--- src/rtl/vga_capture.sv ---
// VGA receive side: synchronizes RGB/sync pins, recovers line/frame timing, locks after two
// consistent frames and emits an (x, y, colour) pixel-write stream for the active window.
module vga_capture #(
   parameter int HRES      = 800,
   parameter int VRES      = 600,
   parameter int H_START   = 216,
   parameter int V_START   = 27,
   parameter int HPOL      = 1,
   parameter int VPOL      = 1,
   parameter int MIN_LINE  = 64,
   parameter int MIN_FRAME = 16
) (
   input  logic        clk,
   input  logic        rst,
   input  logic        red,
   input  logic        green,
   input  logic        blue,
   input  logic        hsync,
   input  logic        vsync,
   output logic        pix_valid,
   output logic [10:0] pix_x,
   output logic [10:0] pix_y,
   output logic [2:0]  pix_color,
   output logic        frame_start,
   output logic        locked,
   output logic [10:0] line_len,
   output logic [10:0] frame_lines,
   output logic        lock_err
);
   typedef enum logic [1:0] {SEARCH = 2'd0, CHECK = 2'd1, LOCKED = 2'd2} state_t;

   localparam logic        HP       = (HPOL != 0);
   localparam logic        VP       = (VPOL != 0);
   localparam logic [10:0] CNT_MAX  = 11'h7FF;
   localparam logic [10:0] H_OFS    = 11'(H_START);
   localparam logic [10:0] V_OFS    = 11'(V_START);
   localparam logic [11:0] H_LO     = 12'(H_START);
   localparam logic [11:0] H_HI     = 12'(H_START + HRES);
   localparam logic [11:0] V_LO     = 12'(V_START);
   localparam logic [11:0] V_HI     = 12'(V_START + VRES);
   localparam logic [10:0] MIN_L    = 11'(MIN_LINE);
   localparam logic [10:0] MIN_F    = 11'(MIN_FRAME);

   function automatic logic [10:0] sat_inc(input logic [10:0] v);
      sat_inc = (v == CNT_MAX) ? v : v + 11'd1;
   endfunction

   logic [4:0]  sync1_q, sync2_q;
   logic        hs_prev_q, vs_prev_q;
   logic [10:0] hcnt_q, hcnt_d, vcnt_q, vcnt_d;
   logic [10:0] line_len_q, line_len_d, frame_lines_q, frame_lines_d;
   logic [10:0] first_len_q, first_len_d, ref_len_q, ref_len_d, ref_lines_q, ref_lines_d;
   logic        first_seen_q, first_seen_d, line_bad_q, line_bad_d;
   state_t      state_q, state_d;
   logic        pix_valid_q, pix_valid_d, frame_start_q, frame_start_d;
   logic [10:0] pix_x_q, pix_x_d, pix_y_q, pix_y_d;
   logic [2:0]  pix_color_q, pix_color_d;
   logic        locked_q, lock_err_q;
   logic        hs_n_s, vs_n_s, hs_edge_s, vs_edge_s, len_diff_s, bad_now_s;
   logic        ref_ok_s, mismatch_s, lock_ok_s;
   logic [10:0] meas_len_s, meas_lines_s;

   // Edge detection, counters and per-frame line-length consistency tracking.
   always_comb begin
      hs_n_s       = sync2_q[1] ~^ HP;
      vs_n_s       = sync2_q[0] ~^ VP;
      hs_edge_s    = hs_n_s & ~hs_prev_q;
      vs_edge_s    = vs_n_s & ~vs_prev_q;
      meas_len_s   = sat_inc(hcnt_q);
      meas_lines_s = sat_inc(vcnt_q);
      hcnt_d       = hs_edge_s ? 11'd0 : meas_len_s;
      if (vs_edge_s) begin
         vcnt_d = 11'd0;
      end else if (hs_edge_s) begin
         vcnt_d = meas_lines_s;
      end else begin
         vcnt_d = vcnt_q;
      end
      line_len_d    = hs_edge_s ? meas_len_s : line_len_q;
      frame_lines_d = vs_edge_s ? meas_lines_s : frame_lines_q;
      len_diff_s    = hs_edge_s & first_seen_q & (meas_len_s != first_len_q);
      bad_now_s     = line_bad_q | len_diff_s;
      first_len_d   = first_len_q;
      first_seen_d  = first_seen_q;
      line_bad_d    = bad_now_s;
      // The line closed by a vsync edge belongs to the frame that just ended.
      if (vs_edge_s) begin
         first_seen_d = 1'b0;
         line_bad_d   = 1'b0;
      end else if (hs_edge_s && !first_seen_q) begin
         first_seen_d = 1'b1;
         first_len_d  = meas_len_s;
      end else begin
         first_seen_d = first_seen_q;
      end
   end

   // Lock state machine and next pixel-output values.
   always_comb begin
      state_d     = state_q;
      ref_len_d   = ref_len_q;
      ref_lines_d = ref_lines_q;
      ref_ok_s    = !bad_now_s && (line_len_d == ref_len_q) && (frame_lines_d == ref_lines_q) &&
                    (line_len_d >= MIN_L) && (frame_lines_d >= MIN_F);
      mismatch_s  = (hs_edge_s && (meas_len_s != ref_len_q)) ||
                    (vs_edge_s && (meas_lines_s != ref_lines_q)) ||
                    (hcnt_q == CNT_MAX) || (vcnt_q == CNT_MAX);
      case (state_q)
         SEARCH: begin
            if (vs_edge_s) begin
               state_d     = CHECK;
               ref_len_d   = line_len_d;
               ref_lines_d = frame_lines_d;
            end else begin
               state_d = SEARCH;
            end
         end
         CHECK: begin
            if (vs_edge_s && ref_ok_s) begin
               state_d = LOCKED;
            end else if (vs_edge_s) begin
               ref_len_d   = line_len_d;
               ref_lines_d = frame_lines_d;
            end else begin
               state_d = CHECK;
            end
         end
         LOCKED: begin
            if (mismatch_s) begin
               state_d = SEARCH;
            end else begin
               state_d = LOCKED;
            end
         end
         default: state_d = SEARCH;
      endcase
      lock_ok_s   = (state_d == LOCKED);
      pix_valid_d = lock_ok_s && ({1'b0, hcnt_d} >= H_LO) && ({1'b0, hcnt_d} < H_HI) &&
                    ({1'b0, vcnt_d} >= V_LO) && ({1'b0, vcnt_d} < V_HI);
      if (pix_valid_d) begin
         pix_x_d     = hcnt_d - H_OFS;
         pix_y_d     = vcnt_d - V_OFS;
         pix_color_d = sync2_q[4:2];
      end else begin
         pix_x_d     = pix_x_q;
         pix_y_d     = pix_y_q;
         pix_color_d = pix_color_q;
      end
      frame_start_d = pix_valid_d && (hcnt_d == H_OFS) && (vcnt_d == V_OFS);
   end

   // State registers; a sync already active at reset is not treated as a leading edge.
   always_ff @(posedge clk) begin
      if (rst) begin
         sync1_q <= 5'd0;            sync2_q <= 5'd0;
         hs_prev_q <= 1'b1;          vs_prev_q <= 1'b1;
         hcnt_q <= 11'd0;            vcnt_q <= 11'd0;
         line_len_q <= 11'd0;        frame_lines_q <= 11'd0;
         first_len_q <= 11'd0;       first_seen_q <= 1'b0;
         line_bad_q <= 1'b0;         state_q <= SEARCH;
         ref_len_q <= 11'd0;         ref_lines_q <= 11'd0;
         pix_valid_q <= 1'b0;        frame_start_q <= 1'b0;
         pix_x_q <= 11'd0;           pix_y_q <= 11'd0;
         pix_color_q <= 3'd0;        locked_q <= 1'b0;
         lock_err_q <= 1'b0;
      end else begin
         sync1_q <= {red, green, blue, hsync, vsync};
         sync2_q <= sync1_q;
         hs_prev_q <= hs_n_s;        vs_prev_q <= vs_n_s;
         hcnt_q <= hcnt_d;           vcnt_q <= vcnt_d;
         line_len_q <= line_len_d;   frame_lines_q <= frame_lines_d;
         first_len_q <= first_len_d; first_seen_q <= first_seen_d;
         line_bad_q <= line_bad_d;   state_q <= state_d;
         ref_len_q <= ref_len_d;     ref_lines_q <= ref_lines_d;
         pix_valid_q <= pix_valid_d; frame_start_q <= frame_start_d;
         pix_x_q <= pix_x_d;         pix_y_q <= pix_y_d;
         pix_color_q <= pix_color_d; locked_q <= lock_ok_s;
         lock_err_q <= (state_q == LOCKED) && !lock_ok_s;
      end
   end

   assign pix_valid   = pix_valid_q;
   assign pix_x       = pix_x_q;
   assign pix_y       = pix_y_q;
   assign pix_color   = pix_color_q;
   assign frame_start = frame_start_q;
   assign locked      = locked_q;
   assign line_len    = line_len_q;
   assign frame_lines = frame_lines_q;
   assign lock_err    = lock_err_q;
endmodule

--- config.mk ---
export PLATFORM = ihp-sg13g2
export DESIGN_NAME = vga_capture
export DESIGN_NICKNAME = d
export VERILOG_FILES = /design/src/rtl/vga_capture.sv
export SDC_FILE = /design/constraint.sdc
export NUM_CORES = 1
export LEC_CHECK = 0
export BUFFER_PORTS_ARGS = -buffer_cell sg13g2_buf_2
export CAP_MARGIN = 20
export CORE_UTILIZATION = 55
export CTS_CLUSTER_SIZE = 4
export DETAILED_ROUTE_END_ITERATION = 10
export GPL_ROUTABILITY_DRIVEN = 0
export MAX_ROUTING_LAYER = Metal4
export PLACE_DENSITY = 0.75
export SLEW_MARGIN = 20
export SYNTH_ARGS = -nofsm -noshare
export SYNTH_HDL_FRONTEND = slang
export SYNTH_SLANG_ARGS = --single-unit
export TNS_END_PERCENT = 10
--- constraint.sdc ---
create_clock -name clk -period 2.4 [get_ports clk]
set_clock_uncertainty 0.1 [all_clocks]
set_input_delay 0.12 -clock clk [delete_from_list [all_inputs] [get_ports clk]]
set_output_delay 0.12 -clock clk [all_outputs]
set_load 0.01 [all_outputs]
--- ihp-sg13g2_excerpts/config.mk ---
# Some lines of ihp-sg13g2/config.mk
# The design's config.mk overrides what is set with ?=.
export DONT_USE_CELLS += \
sg13g2_lgcp_1 \
sg13g2_sighold \
sg13g2_slgcp_1 \
sg13g2_dfrbp_2
export IO_PLACER_V ?= Metal2
export IO_PLACER_H ?= Metal3
export MIN_ROUTING_LAYER    ?= Metal2
export MAX_ROUTING_LAYER    ?= Metal5
--- ihp-sg13g2_excerpts/tech.lef ---
# Some lines of ihp-sg13g2/lef/sg13g2_tech.lef
LAYER Metal1
  TYPE ROUTING ;
  DIRECTION HORIZONTAL ;
  PITCH 0.42 ;
  WIDTH 0.16 ;
END Metal1
LAYER Metal2
  TYPE ROUTING ;
  DIRECTION VERTICAL ;
  PITCH 0.48 ;
  WIDTH 0.20 ;
END Metal2
LAYER Metal3
  TYPE ROUTING ;
  DIRECTION HORIZONTAL ;
  PITCH 0.42 ;
  WIDTH 0.20 ;
END Metal3
LAYER Metal4
  TYPE ROUTING ;
  DIRECTION VERTICAL ;
  PITCH 0.48 ;
  WIDTH 0.20 ;
END Metal4
LAYER Metal5
  TYPE ROUTING ;
  DIRECTION HORIZONTAL ;
  PITCH 0.42 ;
  WIDTH 0.20 ;
END Metal5
# Some lines of ihp-sg13g2/lef/sg13g2_stdcell.lef
SITE CoreSite
  CLASS CORE ;
  SIZE 0.48 BY 3.78 ;
END CoreSite
--- ihp-sg13g2_excerpts/setRC.tcl ---
# Some lines of ihp-sg13g2/setRC.tcl
# Resistance in kohm and capacitance in pF, per um of wire. Final timing uses extracted values instead.
set_layer_rc -layer Metal2 -resistance 2.53519E-03 -capacitance 1.69121E-04
set_layer_rc -layer Metal3 -resistance 1.54329E-03 -capacitance 1.82832E-04
set_layer_rc -layer Metal4 -resistance 6.31424E-04 -capacitance 1.66454E-04
set_layer_rc -layer Metal5 -resistance 6.84051E-04 -capacitance 8.57431E-05
set_wire_rc -signal -resistance 2.07259E-03 -capacitance 1.73072E-04
set_wire_rc -clock -resistance 2.48603E-03 -capacitance 1.44812E-04
--- ihp-sg13g2_excerpts/cells.lib ---
/* Parts of the Liberty data used for synthesis and timing (excerpt, values as in the source). It
   holds, for a selection of cell families, the type with the most total area after synthesis of run
   1. It also covers part of the worst setup path after synthesis of run 1. Delay tables are given
   for some arcs of that path, cut to the rows and columns near its slews and loads. Of an arc's
   conditions, only those that set its delay on the path are kept. Further tables are examples, with
   their first few index points only. Other cells, attributes and tables are omitted. */
/* ihp-sg13g2/lib/sg13g2_stdcell_typ_1p20V_25C.lib */
library (sg13g2_stdcell_typ_1p20V_25C) {
  delay_model : table_lookup;
  capacitive_load_unit (1,pf);
  leakage_power_unit : "1pW";
  time_unit : "1ns";
  voltage_unit : "1V";
  nom_temperature : 25;
  nom_voltage : 1.2;
  operating_conditions (sg13g2_stdcell_typ_1p20V_25C) {
    process : 1;
    temperature : 25;
    voltage : 1.2;
  }
  lu_table_template (TIMING_DELAY_7x7ds1) {
    variable_1 : input_net_transition;
    variable_2 : total_output_net_capacitance;
  }
  power_lut_template (passive_POWER_7x1ds1) {
    variable_1 : input_transition_time;
  }
  cell (sg13g2_buf_4) {
    area : 14.5152;
    pin (X) {
      direction : "output";
      function : "A";
      max_capacitance : 1.2;
      timing () {
        related_pin : "A";
        timing_sense : positive_unate;
        timing_type : combinational;
        cell_rise (TIMING_DELAY_7x7ds1) {
          index_1 ("0.0186, 0.0966, 0.174");
          index_2 ("0.001, 0.0936");
          values ( \
            "0.0708627, 0.146472", \
            "0.112562, 0.189354", \
            "0.142069, 0.221334" \
          );
        }
      }
    }
    pin (A) {
      direction : "input";
      capacitance : 0.00370215;
      rise_capacitance : 0.0038592;
      fall_capacitance : 0.00354511;
    }
  }
  cell (sg13g2_dfrbpq_1) {
    area : 48.9888;
    cell_leakage_power : 510.516;
    pin (Q) {
      direction : "output";
      function : "IQ";
      max_capacitance : 0.3;
      timing () {
        related_pin : "CLK";
        timing_sense : non_unate;
        timing_type : rising_edge;
        cell_rise (TIMING_DELAY_7x7ds1) {
          index_1 ("0.0186, 0.0966");
          index_2 ("0.001, 0.0234, 0.039");
          values ( \
            "0.156312, 0.221556, 0.264872", \
            "0.193883, 0.259702, 0.303134" \
          );
        }
      }
    }
    pin (CLK) {
      direction : "input";
      capacitance : 0.00276968;
      rise_capacitance : 0.00296935;
      fall_capacitance : 0.00253673;
      internal_power () {
        rise_power (passive_POWER_7x1ds1) {
          index_1 ("0.0186, 0.0966");
          values ( \
            "0.0110468, 0.0106605" \
          );
        }
      }
    }
    pin (D) {
      direction : "input";
      capacitance : 0.00141962;
      rise_capacitance : 0.00140953;
      fall_capacitance : 0.00142972;
    }
    pin (RESET_B) {
      direction : "input";
      capacitance : 0.00508666;
      rise_capacitance : 0.00509659;
      fall_capacitance : 0.00507838;
    }
    ff (IQ,IQN) {
      clear : "RESET_B'";
      clocked_on : "CLK";
      next_state : "D";
    }
  }
  cell (sg13g2_mux2_1) {
    area : 18.144;
    cell_leakage_power : 246.339;
    pin (X) {
      direction : "output";
      function : "(!S*A0)+(S*A1)";
      max_capacitance : 0.3;
      timing () {
        related_pin : "S";
        timing_sense : negative_unate;
        timing_type : combinational;
        when : "(A0 * !A1)";
        cell_fall (TIMING_DELAY_7x7ds1) {
          index_1 ("0.0186, 0.0966, 0.174");
          index_2 ("0.001, 0.0234, 0.039");
          values ( \
            "0.138607, 0.204684, 0.240811", \
            "0.171992, 0.237997, 0.274246", \
            "0.193266, 0.259153, 0.295551" \
          );
        }
      }
    }
    pin (A0) {
      direction : "input";
      capacitance : 0.00278055;
      rise_capacitance : 0.00282301;
      fall_capacitance : 0.00273808;
    }
    pin (A1) {
      direction : "input";
      capacitance : 0.00288461;
      rise_capacitance : 0.0029269;
      fall_capacitance : 0.00284232;
    }
    pin (S) {
      direction : "input";
      capacitance : 0.00505031;
      rise_capacitance : 0.00509659;
      fall_capacitance : 0.00500403;
    }
  }
  cell (sg13g2_nand3_1) {
    area : 9.072;
    cell_leakage_power : 87.1848;
    pin (Y) {
      direction : "output";
      function : "!(A*B*C)";
      max_capacitance : 0.3;
    }
    pin (A) {
      direction : "input";
      capacitance : 0.00287977;
      rise_capacitance : 0.00291574;
      fall_capacitance : 0.0028438;
    }
    pin (B) {
      direction : "input";
      capacitance : 0.00300949;
      rise_capacitance : 0.00311491;
      fall_capacitance : 0.00290407;
    }
    pin (C) {
      direction : "input";
      capacitance : 0.00297917;
      rise_capacitance : 0.00310025;
      fall_capacitance : 0.00285809;
    }
  }
  cell (sg13g2_nand4_1) {
    area : 10.8864;
    pin (Y) {
      direction : "output";
      function : "!(A*B*C*D)";
      max_capacitance : 0.3;
      timing () {
        related_pin : "D";
        timing_sense : negative_unate;
        timing_type : combinational;
        cell_fall (TIMING_DELAY_7x7ds1) {
          index_1 ("0.0186, 0.0966, 0.174");
          index_2 ("0.001, 0.0234");
          values ( \
            "0.0829563, 0.26089", \
            "0.108794, 0.289985", \
            "0.1265, 0.313436" \
          );
        }
      }
    }
    pin (A) {
      direction : "input";
      capacitance : 0.00287103;
      rise_capacitance : 0.00290247;
      fall_capacitance : 0.00283958;
    }
    pin (B) {
      direction : "input";
      capacitance : 0.00301034;
      rise_capacitance : 0.00310698;
      fall_capacitance : 0.00291369;
    }
    pin (C) {
      direction : "input";
      capacitance : 0.00302907;
      rise_capacitance : 0.00313842;
      fall_capacitance : 0.00291972;
    }
    pin (D) {
      direction : "input";
      capacitance : 0.00299934;
      rise_capacitance : 0.00312127;
      fall_capacitance : 0.00287742;
    }
  }
  cell (sg13g2_nor2_1) {
    area : 7.2576;
    cell_leakage_power : 82.9235;
    pin (Y) {
      direction : "output";
      function : "!(A+B)";
      max_capacitance : 0.3;
    }
    pin (A) {
      direction : "input";
      capacitance : 0.00304068;
      rise_capacitance : 0.00301218;
      fall_capacitance : 0.00306918;
    }
    pin (B) {
      direction : "input";
      capacitance : 0.00291906;
      rise_capacitance : 0.00299277;
      fall_capacitance : 0.00284534;
    }
  }
  cell (sg13g2_nor3_1) {
    area : 9.072;
    pin (Y) {
      direction : "output";
      function : "!(A+B+C)";
      max_capacitance : 0.3;
      timing () {
        related_pin : "A";
        timing_sense : negative_unate;
        timing_type : combinational;
        cell_fall (TIMING_DELAY_7x7ds1) {
          index_1 ("0.0186, 0.0966, 0.174");
          index_2 ("0.001, 0.0234");
          values ( \
            "0.0278029, 0.0786997", \
            "0.0590057, 0.125673", \
            "0.0774816, 0.161785" \
          );
        }
      }
    }
    pin (A) {
      direction : "input";
      capacitance : 0.00301098;
      rise_capacitance : 0.00297013;
      fall_capacitance : 0.00305182;
    }
    pin (B) {
      direction : "input";
      capacitance : 0.00302226;
      rise_capacitance : 0.00301265;
      fall_capacitance : 0.00303188;
    }
    pin (C) {
      direction : "input";
      capacitance : 0.00289876;
      rise_capacitance : 0.00297618;
      fall_capacitance : 0.00282134;
    }
  }
  cell (sg13g2_o21ai_1) {
    area : 9.072;
    cell_leakage_power : 126.64;
    pin (Y) {
      direction : "output";
      function : "!((A1+A2)*B1)";
      max_capacitance : 0.3;
    }
    pin (A1) {
      direction : "input";
      capacitance : 0.00337155;
      rise_capacitance : 0.00346418;
      fall_capacitance : 0.00327892;
    }
    pin (A2) {
      direction : "input";
      capacitance : 0.0033406;
      rise_capacitance : 0.00352754;
      fall_capacitance : 0.00315366;
    }
    pin (B1) {
      direction : "input";
      capacitance : 0.00320963;
      rise_capacitance : 0.00329962;
      fall_capacitance : 0.00311964;
    }
  }
  cell (sg13g2_or3_1) {
    area : 12.7008;
    pin (X) {
      direction : "output";
      function : "(A+B+C)";
      max_capacitance : 0.3;
      timing () {
        related_pin : "A";
        timing_sense : positive_unate;
        timing_type : combinational;
        cell_fall (TIMING_DELAY_7x7ds1) {
          index_1 ("0.0186, 0.0966, 0.174");
          index_2 ("0.001, 0.0234, 0.039");
          values ( \
            "0.132965, 0.207909, 0.245782", \
            "0.159973, 0.235072, 0.273302", \
            "0.178827, 0.255109, 0.293378" \
          );
        }
      }
    }
    pin (A) {
      direction : "input";
      capacitance : 0.00259423;
      rise_capacitance : 0.00260481;
      fall_capacitance : 0.00258366;
    }
    pin (B) {
      direction : "input";
      capacitance : 0.00252763;
      rise_capacitance : 0.00256438;
      fall_capacitance : 0.00249088;
    }
    pin (C) {
      direction : "input";
      capacitance : 0.00240308;
      rise_capacitance : 0.00249939;
      fall_capacitance : 0.00230678;
    }
  }
}
After elaboration in Yosys (flattened, before gate mapping)
Cells that the tools add are included.
{"block": "word_totals", "regBits": 122, "input_bits": 7, "output_inout_bits": 51, "elab_cells": 96}
{"block": "op_classes", "add_sub_neg": 4, "n_lt_le_gt_ge": 6, "eq_ne": 13, "muxes": 18, "bitwise_logic": 8, "reduce_logical": 26}
{"cell": "$mux 11", "n": 11}
{"cell": "$pmux 11 s2", "n": 2}
{"cell": "$ne 11x11->1", "n": 3}
{"cell": "$add 11x1->11 const B", "n": 2}
{"cell": "$eq 11x11->1", "n": 2}
{"cell": "$eq 11x11->1 const B", "n": 2}
{"cell": "$ge 11x5->1 const B", "n": 2}
{"cell": "$lt 11x10->1 const B", "n": 2}
{"cell": "$logic_and 1x1->1", "n": 15}
{"cell": "$eq 11x5->1 const B", "n": 1}
{"cell": "$eq 11x8->1 const B", "n": 1}
{"cell": "$ge 11x7->1 const B", "n": 1}
{"cell": "$ge 11x8->1 const B", "n": 1}
{"cell": "$sub 11x5->11 const B", "n": 1}
{"cell": "$sub 11x8->11 const B", "n": 1}
{"cell": "$mux 2", "n": 3}
{"cell": "$pmux 2 s3", "n": 1}
{"cell": "$and 1x1->1", "n": 4}
{"cell": "$eq 2x2->1 const B", "n": 2}
{"cell": "$reduce_and 2->1", "n": 2}
{"cell": "$logic_not 1->1", "n": 3}
{"cell": "$logic_or 1x1->1", "n": 3}
{"cell": "$not 1->1", "n": 3}
{"cell": "$eq 2x1->1 const B", "n": 1}
{"cell": "other kinds (6)", "n": 6}

Logic depth before layout (Yosys ltp)
Gate-level depths: netlist of run 1.
{"block": "depth", "depth_word": 20, "mapped_depth": 15, "ltp_nobuf": 9}

Worst setup path after synthesis of run 1
OpenSTA, ideal clock, no wires.
{"block": "synth_path", "path_kind": "reg2reg", "from": "reg hcnt_q[3]", "to": "reg pix_x_q[9] (netlist: pix_x[9])", "setup_time_ns": 0.121, "arrival_time_ns": 1.860, "required_time_ns": 2.179, "path_slack_ns": 0.319, "path_stages_with_launch": 14, "n_path_buf": 4, "period_less_slack_ns": 2.081, "cell_sequence": "dfrbpq_1 buf_8 nand4_1 buf_4 nor3_1 buf_2 mux2_1 nor3_1 and3_1 nand4_1 nor4_2 buf_4 nor3_1 or3_1"}
{"block": "synth_via", "elab_chain_len": 18, "word_cells_on_any_way": 32, "cone_classes": "add/sub: 2; order compare: 3; eq/ne: 5; mux: 6; bitwise: 2; reduce/logical: 14"}
{"item": "from (decl)", "line": "50", "source": "logic [10:0] hcnt_q, hcnt_d, vcnt_q, vcnt_d;"}
{"item": "from (signal assigned)", "line": "170", "source": "hcnt_q <= hcnt_d; vcnt_q <= vcnt_d;"}
{"item": "branches (longest 18 deep; another with $add 11x1->11)"}
{"item": "to (signal assigned)", "line": "176", "source": "pix_x_q <= pix_x_d; pix_y_q <= pix_y_d;"}
{"item": "to (decl)", "line": "56", "source": "logic [10:0] pix_x_q, pix_x_d, pix_y_q, pix_y_d;"}
Parallel ways; which one is timed is not known.
A chain may end at the register's enable or synchronous reset.

Worst setup path in the final report of run 1
{"block": "layout_path", "from": "reg hcnt_q[1]", "to": "reg pix_x_q[7] (netlist: pix_x[7])"}
The elaborated chain is that of the path after synthesis.

Cells and area after synthesis of run 1, for the excerpt's cell types
{"cell_type": "dfrbpq_1", "n": 121, "area_um2": 5927.6}
{"cell_type": "mux2_1", "n": 41, "area_um2": 743.9}
{"cell_type": "nor2_1", "n": 95, "area_um2": 689.5}
{"cell_type": "o21ai_1", "n": 66, "area_um2": 598.8}
{"cell_type": "nand3_1", "n": 54, "area_um2": 489.9}
{"cell_type": "nor3_1", "n": 50, "area_um2": 453.6}
{"cell_type": "nand4_1", "n": 33, "area_um2": 359.3}
{"cell_type": "buf_4", "n": 13, "area_um2": 188.7}
{"cell_type": "or3_1", "n": 6, "area_um2": 76.2}
{"cell_type": "types not in the excerpt (27)", "n": 563, "area_um2": 5610.9}
{"cell_type": "total", "n": 1042, "area_um2": 15138.3}

Slew, load and delay along the worst setup path after synthesis of run 1
OpenSTA, ideal clock, no wires.
{"block": "synth_path_start", "path_kind": "reg2reg", "launch_clk_at_ns": 0.0000}
{"cell_type": "dfrbpq_1", "pins": "CLK->Q", "edge_in_out": "rise->rise", "input_slew_ns": 0.0000, "load_pF": 0.0087, "arc_delay_ns": 0.1698, "t_out_ns": 0.1698}
{"cell_type": "buf_8", "pins": "A->X", "edge_in_out": "rise->rise", "input_slew_ns": 0.0467, "load_pF": 0.0290, "arc_delay_ns": 0.0805, "t_out_ns": 0.2503}
{"cell_type": "nand4_1", "pins": "D->Y", "edge_in_out": "rise->fall", "input_slew_ns": 0.0291, "load_pF": 0.0122, "arc_delay_ns": 0.1760, "t_out_ns": 0.4262}
{"cell_type": "buf_4", "pins": "A->X", "edge_in_out": "fall->fall", "input_slew_ns": 0.1711, "load_pF": 0.0358, "arc_delay_ns": 0.1489, "t_out_ns": 0.5751}
{"cell_type": "nor3_1", "pins": "B->Y", "edge_in_out": "fall->rise", "input_slew_ns": 0.0468, "load_pF": 0.0027, "arc_delay_ns": 0.0953, "t_out_ns": 0.6704}
{"cell_type": "buf_2", "pins": "A->X", "edge_in_out": "rise->rise", "input_slew_ns": 0.0956, "load_pF": 0.0286, "arc_delay_ns": 0.1360, "t_out_ns": 0.8064}
{"cell_type": "mux2_1", "pins": "S->X", "edge_in_out": "rise->fall", "input_slew_ns": 0.0704, "load_pF": 0.0058, "arc_delay_ns": 0.1750, "t_out_ns": 0.9814}
{"cell_type": "nor3_1", "pins": "A->Y", "edge_in_out": "fall->rise", "input_slew_ns": 0.0433, "load_pF": 0.0026, "arc_delay_ns": 0.0989, "t_out_ns": 1.0803}
{"cell_type": "and3_1", "pins": "C->X", "edge_in_out": "rise->rise", "input_slew_ns": 0.0762, "load_pF": 0.0031, "arc_delay_ns": 0.1316, "t_out_ns": 1.2119}
{"cell_type": "nand4_1", "pins": "D->Y", "edge_in_out": "rise->fall", "input_slew_ns": 0.0336, "load_pF": 0.0056, "arc_delay_ns": 0.1250, "t_out_ns": 1.3368}
{"cell_type": "nor4_2", "pins": "C->Y", "edge_in_out": "fall->rise", "input_slew_ns": 0.1092, "load_pF": 0.0098, "arc_delay_ns": 0.1716, "t_out_ns": 1.5084}
{"cell_type": "buf_4", "pins": "A->X", "edge_in_out": "rise->rise", "input_slew_ns": 0.1511, "load_pF": 0.0375, "arc_delay_ns": 0.1643, "t_out_ns": 1.6727}
{"cell_type": "nor3_1", "pins": "A->Y", "edge_in_out": "rise->fall", "input_slew_ns": 0.0585, "load_pF": 0.0026, "arc_delay_ns": 0.0479, "t_out_ns": 1.7206}
{"cell_type": "or3_1", "pins": "A->X", "edge_in_out": "fall->fall", "input_slew_ns": 0.0316, "load_pF": 0.0014, "arc_delay_ns": 0.1389, "t_out_ns": 1.8595}
{"block": "synth_capture", "arrival_time_ns": 1.8595, "required_time_ns": 2.1788, "path_slack_ns": 0.3193}

==> metrics, run 1 <==
CTS Buffer Depth=3; Die W=201 um; Hold Violations, Final=0; Synth area leader=dfrbpq_1; max-fanout violation count=1; total iterations of the first detailed-routing run=4; share of layout cells above drive strength 1=0.139; initial antenna violation count=0; commonest non-fill, non-tap cell in the layout=buf_1; synth unique cells=36; Setup-failing EPs final=0; die area=40400 sq um; Worst-path clk slew=0.02 ns; cell count after placement=1263; final non-filler cell total=1354; Core ar.=26900 sq um; pre-CTS setup slack=-0.0374 ns; Metal4 Wirelength=2130 um; failing checks=max-fanout violations; initial core utilization=0.562; Tcrit/Tclk final=0.963; fin crit period=2.31 ns; first-pass GRT wire length=52600 um; Die Ht=201 um; Crit Path Max Fanout=8; YS warnings=1; CP required=2.55 ns; Metal2 wire length=16100 um; DR vias/cell=6.11; post-route cell area=18800 sq um; CTS tree=built; Cell Area, Synth=15100 sq um; H-tree depth=5; commonest cells after routing, fill and taps aside=buf_1, tiehi, dfrbpq_1; Max Slew Vio Count=0; total gr overflow=0; via count=8279; final WL=34200 um; largest net degree at the start of global routing=17; Avg Cell Area, Syn=14.5 sq um; Max Cap Violations=0; Residual DRC=0; WL Metal3=16000 um; wire per inst=25.3 um; Tapcells=0; Cells after Synth=1042; post-synth top area share=0.392; diode count=0; Lkg Pwr=623 nW; Worst EP arrival=2.46 ns; Setup CP Type=flip-flop to flip-flop; Clock Sinks=121; Least-Margin Pin Slew=0.379 ns; Setup WS post-layout=0.0887 ns; status=finished with violations; Iteration-0 DRC Markers=606; IO buf count=57; Total Power=5.78 mW; pwr/cell area=307 nW/um^2; relative slew slack=0.849; top cells by area, synth=dfrbpq_1, mux2_1, nor2_1; num ports=58; post-route ant nets=0; worst hold path class=flip-flop to flip-flop; peak supply drop=0.0109 V; CTS Buf Count=49; dpl cell area=16800 sq um; P&R area growth vs syn=24.5%; CP Capture Type=flip-flop; final layout net count=1356; root buffer cell=buf_8; CP Launch Type=flip-flop; Detail Placement HPWL=25900 um; vias in the first global route=8267; register area share after synthesis=0.392; gr usage total=0.156; f_max=433 MHz; Seq cells post-synth=121; Clk Latency, worst-skew pair=0.37 ns; # rows=43; internal reg-to-reg setup slack=0.09 ns
[worst max-delay path, stage by stage, from the launching register on]
cell and delay, ns:
dfrbpq_1 0.22, and4_2 0.27, buf_1 0.10, nand4_1 0.15
buf_1 0.13, mux2_1 0.14, nand2_1 0.06, nor4_2 0.19
a21oi_2 0.14, nor4_2 0.15, buf_2 0.14, buf_4 0.12
buf_2 0.10, nor3_1 0.04, or3_1 0.13
[stage by stage]
stage	setup TNS, ns	utilization	hold WS [ns]
floorplan	0	-	0.110
global placement	0	0.623	0.149
detailed placement	-0.125	0.623	0.153
CTS	0	0.685	0.153
global route	-0.794	0.700	0.156
finish	0	0.700	0.154
[cell families after synthesis]
logic type      synth area share
xor+xnor                  0.0393
mux                       0.0491
compound gates             0.123
other cells             0.000479
buf+inv                   0.0839
simple gates               0.312
flops                      0.392
[flip-flops by register name, summed over array words and instances, names as in the netlist]
register,cells
sync2_q,5
pix_x,11
line_len,11
pix_valid,1
ref_len_q,11
pix_y,11
frame_lines,11
sync1_q,5
hcnt_q,11
line_bad_q,1
pix_color,3
ref_lines_q,11
vs_prev_q,1
first_seen_q,1
first_len_q,11
frame_start,1
state_q,2
vcnt_q,11
lock_err,1
hs_prev_q,1
[final timing paths]
path | startpoint | depth (start not counted) | end
setup reg to reg | hcnt_q[1]$_SDFF_PP0_ | 14 | pix_x[7]$_SDFFE_PP0P_
hold reg to reg | sync1_q[0]$_SDFF_PP0_ | 1 | sync2_q[0]$_SDFF_PP0_
setup / recovery | hcnt_q[1]$_SDFF_PP0_ | 14 | pix_x[7]$_SDFFE_PP0P_
hold / removal | sync1_q[0]$_SDFF_PP0_ | 1 | sync2_q[0]$_SDFF_PP0_
[layer usage]
metal   track usage  vias up  part of all wire
Metal1            -     4198                 -
Metal2        0.265     3753              0.47
Metal3        0.192      328              0.47
Metal4      0.00288        0             0.062
Metal5            -        -                 0
[repair_timing]
item	in CTS	in global routing
hold buffers	6	0
setup buffers	1	28
pin swaps	2	30
resized for setup	2	38
endpoints found under the hold margin	9	0
setup endpoints to repair	13	50
[cells in the mapped netlist, drive strengths merged]
master,instances
nand3b,7
inv,35
a21oi,50
nor4,29
a21o,19
xnor2,24
and3,18
nand2,67
nor2b,52
xor2,17
tiehi,1
or3,6
nand4,33
o21ai,66
and4,9
nand3,54
nand2b,40
buf,113
or2,13
mux2,41
nor3,52
a22oi,27
dfrbpq,121
and2,25
or4,5
nor2,99
a221oi,19
[final cells by class]
| class | instances | area, sq um |
|---|---|---|
| timing repair buffer | 249 | 2280 |
| clock buffer | 49 | 1500 |
| sequential | 121 | 5940 |
| multi-input combinational | 772 | 8010 |
| fill | 1304 | 8070 |
| clock inverter | 7 | 38.1 |
| tie | 121 | 878 |
| inverter | 35 | 192 |
[power breakdown]
part	internal, mW	switching (mW)	total, mW
clock network	1.98	0.814	2.80
logic	0.0777	0.127	0.204
registers	2.77	0.0151	2.78
total	4.83	0.956	5.78
No activity file was read; power rests on OpenSTA's default activity.
==> inputs of run 2 (changes only) <==
--- a/config.mk
+++ b/config.mk
@@ -6,13 +6,12 @@
 export NUM_CORES = 1
 export LEC_CHECK = 0
 export BUFFER_PORTS_ARGS = -buffer_cell sg13g2_buf_2
-export CAP_MARGIN = 20
 export CORE_UTILIZATION = 55
 export CTS_CLUSTER_SIZE = 4
 export DETAILED_ROUTE_END_ITERATION = 10
 export GPL_ROUTABILITY_DRIVEN = 0
 export MAX_ROUTING_LAYER = Metal4
-export PLACE_DENSITY = 0.75
+export PLACE_DENSITY = 0.78
 export SLEW_MARGIN = 20
 export SYNTH_ARGS = -nofsm -noshare
 export SYNTH_HDL_FRONTEND = slang
==> constraint.sdc (replaced) <==
create_clock -name clk -period 1.9 [get_ports clk]
set_clock_uncertainty 0.1 [all_clocks]
set_input_delay 0.095 -clock clk [delete_from_list [all_inputs] [get_ports clk]]
set_output_delay 0.095 -clock clk [all_outputs]
set_load 0.01 [all_outputs]
==> metrics, run 2 (synthesis results as in run 1) <==
status=finished with violations; failing checks=max-fanout violations, negative setup slack; final layout net count=1566; Residual DRC=0; largest net degree at the start of global routing=17; Lkg Pwr=546 nW; Die Ht=201 um; CP required=2.05 ns; H-tree depth=5; relative slew slack=0.877; total iterations of the first detailed-routing run=5; f_max=437 MHz; Clk Latency, worst-skew pair=0.37 ns; via count=9492; Tcrit/Tclk final=1.21; wire per inst=24.6 um; Hold Path Depth=3; Hold Violations, Final=0; Highest Signal Layer=Metal4; max-fanout violation count=1; root buffer cell=buf_8; pwr/cell area=351 nW/um^2; Final Core Density=0.774; vias in the first global route=9273; CP Capture Type=flip-flop; DR vias/cell=6.07; Setup CP Type=flip-flop to flip-flop; crit path to=ref_len_q[3]$_SDFFE_PP0P_; Setup-failing EPs final=52; Die W=201 um; reg2reg start=vcnt_q[6]$_SDFF_PP0_; Worst R2R End=ref_len_q[3]$_SDFFE_PP0P_; peak supply drop=0.0190 V; Tapcells=0; worst hold path class=input port to flip-flop; Worst-path clk slew=0.02 ns; # rows=43; Max Cap Violations=0; register area=5940 sq um; Hold Slack=0.155 ns; initial core utilization=0.562; Pint=6.12 mW; CP Launch Type=flip-flop; CTS tree=built; CTS Buf Count=49; Metal2 wire length=18000 um; Core ar.=26900 sq um; hold_sp=hsync; Detail Placement HPWL=28900 um; Filler cells=1098; Total Power=7.32 mW; Crit Path Max Fanout=5; initial antenna violation count=0; clock power share=0.478; CTS Buffer Depth=3; Comb power frac=0.042; Iteration-0 DRC Markers=762; Multi-input gate area=8140 sq um; share of layout cells above drive strength 1=0.157; final WL=38500 um; setup repair after global routing missed its margin=yes; worst reg2reg path depth=13; Max Slew Vio Count=0; commonest cells after routing, fill and taps aside=buf_1, tiehi, dfrbpq_1; Worst EP arrival=2.44 ns; Clock Sinks=121; Metal4 Wirelength=3610 um; commonest non-fill, non-tap cell in the layout=buf_1; WL Metal3=16900 um; post-route ant nets=0; die area=40400 sq um; internal reg-to-reg setup slack=-0.39 ns; Least-Margin Pin Slew=0.308 ns; fin crit period=2.29 ns; gr usage total=0.177; Setup WS post-layout=-0.390 ns; diode count=0; total gr overflow=0; switching share of power=0.163; num ports=58; IO buf count=57; P&R area growth vs syn=37.7%; P_sw=1.20 mW; Reg power frac=0.480; worst setup path start=vcnt_q[6]$_SDFF_PP0_; first-pass GRT wire length=59900 um
-- run 2: changes by cell type in the layout (fill, tap and decap cells not counted), sizes merged --
cell and change:
buf +210
-- run 2: final cells by class --
type / instances / area share
inverter: 35 / 0.00923
timing repair buffer: 459 / 0.199
sequential: 121 / 0.285
tie: 121 / 0.0421
clock inverter: 7 / 0.00183
clock buffer: 49 / 0.0722
multi-input combinational: 772 / 0.391
-- run 2: power by group through the flow --
| stage | clock network, mW | registers (mW) | logic [mW] |
|---|---|---|---|
| after floorplan | 0 | 3.53 | 0.170 |
| after detailed placement | 0 | 3.53 | 0.276 |
| final | 3.50 | 3.51 | 0.307 |
| after global routing | 3.65 | 3.51 | 0.335 |
| after CTS | 3.51 | 3.51 | 0.292 |
| after global placement | 0 | 3.53 | 0.272 |
-- run 2: how the worst min path moves through the flow --
| stage | endpoint | slack, ns |
|---|---|---|
| after floorplan | sync1_q[0]$_SDFF_PP0_ | 0.09 |
| after global placement | sync2_q[2]$_SDFF_PP0_ | 0.15 |
| after detailed placement | sync1_q[1]$_SDFF_PP0_ | 0.15 |
| after CTS | sync1_q[1]$_SDFF_PP0_ | 0.14 |
| after global routing | sync1_q[0]$_SDFF_PP0_ | 0.13 |
| final | sync1_q[1]$_SDFF_PP0_ | 0.15 |
-- run 2: per-layer routing --
metal,global-route usage,vias to the layer above
Metal2,0.313,4250
Metal1,-,4640
Metal3,0.201,602
Metal5,-,-
Metal4,0.0112,0
-- run 2: critical path, cell delays in order, from the launching register on --
cell	delay, ns
dfrbpq_1	0.21
buf_8	0.10
and4_2	0.20
nand3_1	0.15
a221oi_1	0.21
o21ai_1	0.15
buf_1	0.12
nor4_2	0.15
nand4_1	0.18
nor4_2	0.21
nor3_2	0.07
buf_8	0.10
buf_2	0.09
mux2_1	0.13
-- run 2: what timing repair did --
action,4_1_cts,5_1_grt
endpoints found under the setup margin,52,52
pin swaps,49,33
hold buffers,6,0
setup buffers,28,17
endpoints found under the hold margin,11,0
gates resized for setup,45,18
-- run 2: metrics by stage --
| stage | setup WS [ns] | area (sq um) | setup TNS (ns) | instances |
|---|---|---|---|---|
| global placement | -0.361 | 18500 | -14.21 | 1457 |
| finish | -0.390 | 20800 | -17.56 | 1564 |
| detailed placement | -0.419 | 18500 | -18.65 | 1457 |
| global route | -0.460 | 20800 | -21.70 | 1564 |
| CTS | -0.253 | 20600 | -11.48 | 1547 |
| floorplan | -0.140 | 16000 | -3.87 | 1162 |
